File: config.mk
export PLATFORM = ihp-sg13g2
export DESIGN_NAME = cache_dados
export DESIGN_NICKNAME = d
export VERILOG_FILES = /design/src/rtl/cache_dados.sv
export SDC_FILE = /design/constraint.sdc
export NUM_CORES = 1
export LEC_CHECK = 0
export BUFFER_PORTS_ARGS = -buffer_cell sg13g2_buf_4
export CORE_ASPECT_RATIO = 1.25
export CORE_MARGIN = 24
export CORE_UTILIZATION = 38
export CTS_CLUSTER_DIAMETER = 50
export DETAILED_ROUTE_END_ITERATION = 7
export PLACE_DENSITY = 0.6
export SLEW_MARGIN = 20
export SYNTH_ARGS = -nofsm -noshare
export SYNTH_HDL_FRONTEND = slang
export SYNTH_SLANG_ARGS = --single-unit
File: constraint.sdc
create_clock -name clk -period 2.8 [get_ports clk]
set_input_delay 0.14 -clock clk [delete_from_list [all_inputs] [get_ports clk]]
set_output_delay 0.14 -clock clk [all_outputs]
set_load 0.05 [all_outputs]
File: src/rtl/cache_dados.sv
// Direct-mapped, write-through / no-write-allocate data cache with one 32-bit word per line.
// A single transaction is in flight at a time; the CPU holds its request while stall is high.
module cache_dados #(
  parameter int unsigned INDEX_W = 4
) (
  input  logic        clk,
  input  logic        rst,
  input  logic [11:0] address,
  input  logic [31:0] data,
  input  logic        r_en,
  input  logic        w_en,
  output logic [31:0] saida_cache,
  output logic        stall,
  output logic [11:0] mem_addr,
  output logic [31:0] mem_wdata,
  output logic        mem_rd,
  output logic        mem_wr,
  input  logic        mem_ready,
  input  logic [31:0] mem_rdata,
  output logic [15:0] hit_cnt,
  output logic [15:0] miss_cnt
);

  localparam int unsigned ADDR_W = 12;
  localparam int unsigned DATA_W = 32;
  localparam int unsigned CNT_W  = 16;
  localparam int unsigned TAG_W  = ADDR_W - INDEX_W;
  localparam int unsigned LINES  = 1 << INDEX_W;

  typedef enum logic [2:0] {
    S_IDLE,
    S_COMPARE,
    S_MEM_RD,
    S_MEM_WR,
    S_DONE
  } state_t;

  state_t              r_state;
  state_t              w_state_nxt;

  logic [ADDR_W-1:0]   r_addr;
  logic [DATA_W-1:0]   r_wdata;
  logic                r_is_wr;

  logic [LINES-1:0]    r_valid;
  logic [TAG_W-1:0]    r_tag  [LINES];
  logic [DATA_W-1:0]   r_line [LINES];

  logic [DATA_W-1:0]   r_saida;
  logic [ADDR_W-1:0]   r_mem_addr;
  logic [DATA_W-1:0]   r_mem_wdata;
  logic                r_mem_rd;
  logic                r_mem_wr;
  logic [CNT_W-1:0]    r_hit_cnt;
  logic [CNT_W-1:0]    r_miss_cnt;

  logic                w_req;
  logic [INDEX_W-1:0]  w_index;
  logic [TAG_W-1:0]    w_tag;
  logic                w_hit;
  logic                w_latch;
  logic                w_hit_inc;
  logic                w_miss_inc;
  logic                w_line_upd;
  logic                w_fill;
  logic                w_out_upd;
  logic [DATA_W-1:0]   w_out_val;
  logic                w_mem_rd_nxt;
  logic                w_mem_wr_nxt;

  assign w_req   = r_en | w_en;
  assign w_index = r_addr[INDEX_W-1:0];
  assign w_tag   = r_addr[ADDR_W-1:INDEX_W];
  assign w_hit   = r_valid[w_index] && (r_tag[w_index] == w_tag);

  // CPU-facing handshake is combinational so a hit releases the CPU two cycles after the request
  assign stall = (r_state == S_IDLE) ? w_req : (r_state != S_DONE);

  assign saida_cache = r_saida;
  assign mem_addr    = r_mem_addr;
  assign mem_wdata   = r_mem_wdata;
  assign mem_rd      = r_mem_rd;
  assign mem_wr      = r_mem_wr;
  assign hit_cnt     = r_hit_cnt;
  assign miss_cnt    = r_miss_cnt;

  // Next-state and datapath control
  always_comb begin
    w_state_nxt  = r_state;
    w_latch      = 1'b0;
    w_hit_inc    = 1'b0;
    w_miss_inc   = 1'b0;
    w_line_upd   = 1'b0;
    w_fill       = 1'b0;
    w_out_upd    = 1'b0;
    w_out_val    = r_saida;
    w_mem_rd_nxt = r_mem_rd;
    w_mem_wr_nxt = r_mem_wr;
    case (r_state)
      S_IDLE: begin
        if (w_req) begin
          w_latch     = 1'b1;
          w_state_nxt = S_COMPARE;
        end
      end
      S_COMPARE: begin
        if (r_is_wr) begin
          w_hit_inc    = w_hit;
          w_line_upd   = w_hit;
          w_miss_inc   = !w_hit;
          w_mem_wr_nxt = 1'b1;
          w_state_nxt  = S_MEM_WR;
        end else if (w_hit) begin
          w_hit_inc   = 1'b1;
          w_out_upd   = 1'b1;
          w_out_val   = r_line[w_index];
          w_state_nxt = S_DONE;
        end else begin
          w_miss_inc   = 1'b1;
          w_mem_rd_nxt = 1'b1;
          w_state_nxt  = S_MEM_RD;
        end
      end
      S_MEM_RD: begin
        if (mem_ready) begin
          w_fill       = 1'b1;
          w_out_upd    = 1'b1;
          w_out_val    = mem_rdata;
          w_mem_rd_nxt = 1'b0;
          w_state_nxt  = S_DONE;
        end
      end
      S_MEM_WR: begin
        if (mem_ready) begin
          w_mem_wr_nxt = 1'b0;
          w_state_nxt  = S_DONE;
        end
      end
      S_DONE: begin
        w_state_nxt = S_IDLE;
      end
      default: begin
        w_state_nxt  = S_IDLE;
        w_mem_rd_nxt = 1'b0;
        w_mem_wr_nxt = 1'b0;
      end
    endcase
  end

  // State, control registers and counters
  always_ff @(posedge clk) begin
    if (rst) begin
      r_state     <= S_IDLE;
      r_addr      <= '0;
      r_wdata     <= '0;
      r_is_wr     <= 1'b0;
      r_valid     <= '0;
      r_saida     <= '0;
      r_mem_addr  <= '0;
      r_mem_wdata <= '0;
      r_mem_rd    <= 1'b0;
      r_mem_wr    <= 1'b0;
      r_hit_cnt   <= '0;
      r_miss_cnt  <= '0;
    end else begin
      r_state  <= w_state_nxt;
      r_mem_rd <= w_mem_rd_nxt;
      r_mem_wr <= w_mem_wr_nxt;
      if (w_latch) begin
        r_addr      <= address;
        r_wdata     <= data;
        r_is_wr     <= w_en;
        r_mem_addr  <= address;
        r_mem_wdata <= data;
      end
      if (w_fill) begin
        r_valid[w_index] <= 1'b1;
      end
      if (w_out_upd) begin
        r_saida <= w_out_val;
      end
      if (w_hit_inc && (r_hit_cnt != {CNT_W{1'b1}})) begin
        r_hit_cnt <= r_hit_cnt + CNT_W'(1);
      end
      if (w_miss_inc && (r_miss_cnt != {CNT_W{1'b1}})) begin
        r_miss_cnt <= r_miss_cnt + CNT_W'(1);
      end
    end
  end

  // Tag/data arrays carry no reset; the valid bits alone qualify them
  always_ff @(posedge clk) begin
    if (w_line_upd) begin
      r_line[w_index] <= r_wdata;
    end
    if (w_fill) begin
      r_line[w_index] <= mem_rdata;
      r_tag[w_index]  <= w_tag;
    end
  end

endmodule

# After elaboration in Yosys (flattened, before gate mapping)
# Memory sizes are Yosys's and may differ from the RTL's. A register that Yosys moved wholly into a read port is not among the register bits.
# Index checks and enable logic that the tools add are counted.
dict set report classes {
  n_reduce_logical 14
  n_eq_ne 16
  n_addsub 2
  n_bitwise 5
  n_mux 43
  n_lt_le_gt_ge 2
}
# op n
set ops {}
lappend ops {{two-way mux 32 bit} 4}
lappend ops {{case mux 32 bit (2 select lines)} 1}
lappend ops {{adder 16 x 1 -> 16 bit, second input constant} 2}
lappend ops {{!= test 16 bit, second input constant} 2}
lappend ops {{two-way mux 1 bit} 24}
lappend ops {{two-way mux 4 bit} 4}
lappend ops {{bitwise OR 16 bit} 1}
lappend ops {{!= test 2 bit, second input constant} 7}
lappend ops {{two-way mux 3 bit} 4}
lappend ops {{case mux 3 bit (3 select lines)} 1}
lappend ops {{== test 8 bit} 1}
lappend ops {{== test 3 x 2 -> 1 bit, second input constant} 2}
lappend ops {{case mux 1 bit (3 select lines)} 2}
lappend ops {{OR reduction 3 bit} 2}
lappend ops {{less-than comparator 4 x 5 -> 1 bit, second input constant} 1}
lappend ops {{AND reduction 5 bit} 1}
lappend ops {{binary-select mux 1 bit (select 4 bit)} 1}
lappend ops {{demux 1 bit (select 4 bit)} 1}
lappend ops {{>= comparator 4 x 1 -> 1 bit, second input constant} 1}
lappend ops {{logical AND 1 bit} 4}
lappend ops {{AND reduction 4 bit} 1}
lappend ops {{== test 3 x 1 -> 1 bit, second input constant} 1}
lappend ops {{== test 3 bit, second input constant} 1}
lappend ops {{zero test 3 bit} 1}
lappend ops {{other kinds (10)} 12}
dict set report totals {
  input_bits 81
  regBits 130
  mem_bits_rw 640
  elab_cells 94
  output_inout_bits 111
  mem_count 2
}
# name depth width read_ports rd_clocked_by_memory_dff write_ports line_no
set memory_table {}
lappend memory_table {r_line 16 32 1 1 1 47} ;# logic [DATA_W-1:0] r_line [LINES];
lappend memory_table {r_tag 16 8 1 1 1 46} ;# logic [TAG_W-1:0] r_tag [LINES];

# Longest topological paths before layout
dict set report logic_depth {
  ltp_word 8
  depth_mapped 15
  ltp_nobuf 8
}

# Least setup slack after synthesis
# Ideal clock, no wire load.
dict set report synth_path {
  path_type {register to register}
  start {reg with a tool-made name}
  end {mem r_line[2][19]}
  stages_incl_launch_ff 15
  n_path_buf 6
  setup_time_ns 0.122
  path_slack_ns 0.809
  arrival_time_ns 1.869
  required_time_ns 2.678
  period_less_slack_ns 1.991
  path_cell_list {dfrbpq_1 buf_16 buf_16 mux4_1 mux2_1 mux2_1 xor2_1 nor4_2 buf_8 nand4_1 buf_4 o21ai_1 buf_8 buf_16 mux2_1}
}
# element line_no
set synth_lines {}
lappend synth_lines {{to (decl)} 47}

==> metrics.txt <==
Leak=6300 nW; Setup TNS=0 ns; final hold vios=0; commonest non-fill, non-tap cell in the layout=tiehi; routed length on Metal2=72,300 um; fin crit period=2.58 ns; initial antenna violation count=0; Total Routing Usage GR=0.0767; hpwl dp=97,600 um; die width=425 um; ratio of cells with drive above 1 in the final layout=0.136; Final Max Slew Viols=0; clk buf depth=4; final setup violation count=0; routed wl Metal3=59,100 um; FP Rows=123; startpoint types=flip-flop; vias in the first global route=24.2k; top cell type's share of synthesized area=0.562; worst min path class=input port to flip-flop; die height=519 um; # diodes=0; worst path cell trace=buf_2, mux2_1, mux4_1, mux2_1, o21ai_1, nor4_2, buf_2, buf_1, nand3_1, buf_4, buf_4, buf_1, a221oi_1; routability cong.=0.504; CORE AREA=175,000 um2; min-delay src=data[20]; power per cell area=387 nW/um2; slew margin rel.=0.733; Placed Cells=3,538; CP Max Fanout=8; skew final=0.0171 ns; Crit. End Element=flip-flop; P_sw=5.69 mW; cells after synthesis=2,524; #FFs+latches synth=774; via count=22.1k; Vias/cell=5.73; Num CTS Buffers=163; pin count of the biggest net entering global routing=17; Post-Layout Cell Count=3,861; Crit path arrival time=2.83 ns; initial core utilization=0.385; Slowest-stage cell, CP=dfrbpq_1; CTS clk-pin slew, worst paths=0.02 ns; Slew @ Worst Pin=0.670 ns; WL/cell=34.3 um; Num Clock Sinks=774; crit path kind=flip-flop to flip-flop; Mapped Area=67,500 um2; combinational power share=0.093; reg2reg setup slack=0.22 ns; Detailed Routing Iterations Pass 1=5; DR DRC count=0; Metal4 wire len=980 um; Final nets=3,873; Syn. warnings=1; Layout area overhead=26.0%; max-fanout violation count=1; RSZ-0062 raised after global routing=no; Cell Int Power=27.2 mW; switching share of power=0.173; DRT iter0 DRCs=888; ANT nets after route=0; clock tree from TritonCTS=done; CP max stage delay=0.29 ns; number of distinct library cells after synthesis=38; Worst-Skew Late Latency=0.41 ns; IO Port Bufs=191; top area cells in the synthesized netlist=dfrbpq_1 56%, mux2_1 19%, mux4_1 11%; post-synthesis sequential area ratio=0.562; # IOs=192; fill count=9,341; # Taps=0; Flop pwr share=0.490; failing checks=max-fanout violations; global-route wire length before repair=194,000 um; Storage cell area=37,900 um2; Highest Clock Rate=388 MHz; area leader, netlist=dfrbpq_1; clk root buf=buf_16; most frequent cells in the layout=774 x tiehi, 773 x dfrbpq_1, 702 x mux2_1, 248 x buf_1, 224 x buf_4; Design Area, Final=85,000 um2; MaxCap Viol Count=0; overall routed net length=132,000 um; Required @ worst endpoint=3.06 ns; area of the multi-input gates=25,100 um2; worst vdd ir=4880 uV; Clk pwr share=0.417; status=finished with violations; DIE AREA=221,000 um2; final worst-path cycle share=0.920; total gr overflow=0; placed cell areas=74,900 um2; syn_area_per_cell=26.7 um2; number of H-tree levels=5
## metal layers
metal   GRT usage  vias to the layer above  share of wire
Metal4          0                        5         0.0074
Metal1          -                    11800              -
Metal5          0                        -       0.000083
Metal2      0.186                    10100           0.55
Metal3      0.126                      161           0.45
## worst paths after layout
path         depth (start not counted)                          end
min reg2reg                          2      r_valid[5]$_SDFFE_PP0P_
max reg2reg                         13  saida_cache[5]$_SDFFE_PP0P_
min                                  3   mem_wdata[20]$_SDFFE_PP0P_
max                                 13  saida_cache[5]$_SDFFE_PP0P_
## stage by stage
| stage | power, mW | hold WS (ns) | worst slack (ns) | util |
|---|---|---|---|---|
| finish | 32.9 | 0.0511 | 0.225 | 0.485 |
| global route | 33.7 | 0.0561 | 0.00753 | 0.485 |
| global placement | 19.2 | 0.279 | 0.0510 | 0.428 |
| floorplan | 18.4 | 0.246 | 0.809 | - |
| CTS | 33.0 | 0.00373 | 0.0649 | 0.485 |
| detailed placement | 19.2 | 0.282 | 0.0909 | 0.428 |
## power groups by stage
stage                     clock network, mW  registers (mW)  logic (mW)
final                                  13.7            16.1        3.05
after global routing                   14.3            16.2        3.29
after CTS                              13.8            16.1        3.05
after detailed placement                  0            16.2        2.96
after global placement                    0            16.2        2.95
after floorplan                           0            16.3        2.15
## sequential cells by signal (all words and copies together), names as in the netlist, named ones only
name and flops:
hit_cnt 16, mem_addr 12, mem_rd 1, mem_wdata 32
mem_wr 1, miss_cnt 16, r_is_wr 1, r_line 512
r_state 3, r_tag 128, r_valid 16, saida_cache 32
## critical path, delay by kind of cell, from the launching register on
family	cells	cell delay (ns)
buffers and inverters	6	1.01
AOI/OAI and AO/OA	2	0.25
DFF	1	0.29
muxes	3	0.57
and+or+nand+nor	2	0.30
## cell usage after synthesis, drive strengths merged
cell type and n:
a22oi 2, a21o 3, buf 303, nor2 68
or3 6, tiehi 1, nor3 8, xnor2 5
dfrbpq 774, mux4 199, nand2 110, nand2b 8
mux2 702, and4 4, inv 32, a21oi 116
nand4 16, nand3 25, and2 4, or4 6
nor4 5, a221oi 34, nand3b 3, xor2 5
o21ai 22, nor2b 53, and3 4, or2 6
## logic make-up after synthesis
| family | share of synthesized area |
|---|---|
| mux | 0.301 |
| flops | 0.562 |
| buf+inv | 0.0661 |
| simple gates | 0.0416 |
| compound gates | 0.0269 |
| xor+xnor | 0.00215 |
| other cells | 0.000108 |
## layout make-up
cell class	instances	share of cell area
tie	774	0.0660
sequential	774	0.446
inverter	32	0.00207
timing repair buffer	633	0.0887
clock inverter	43	0.00354
multi-input combinational	1414	0.295
clock buffer	191	0.0988
## what timing repair did
action / in CTS / in global routing
setup buffers: 0 / 7
hold buffers: 81 / 1
setup endpoints to repair: 0 / 372
endpoints found under the hold margin: 95 / 1
resized for setup: 0 / 4
Power figures use the tool's default switching activity.
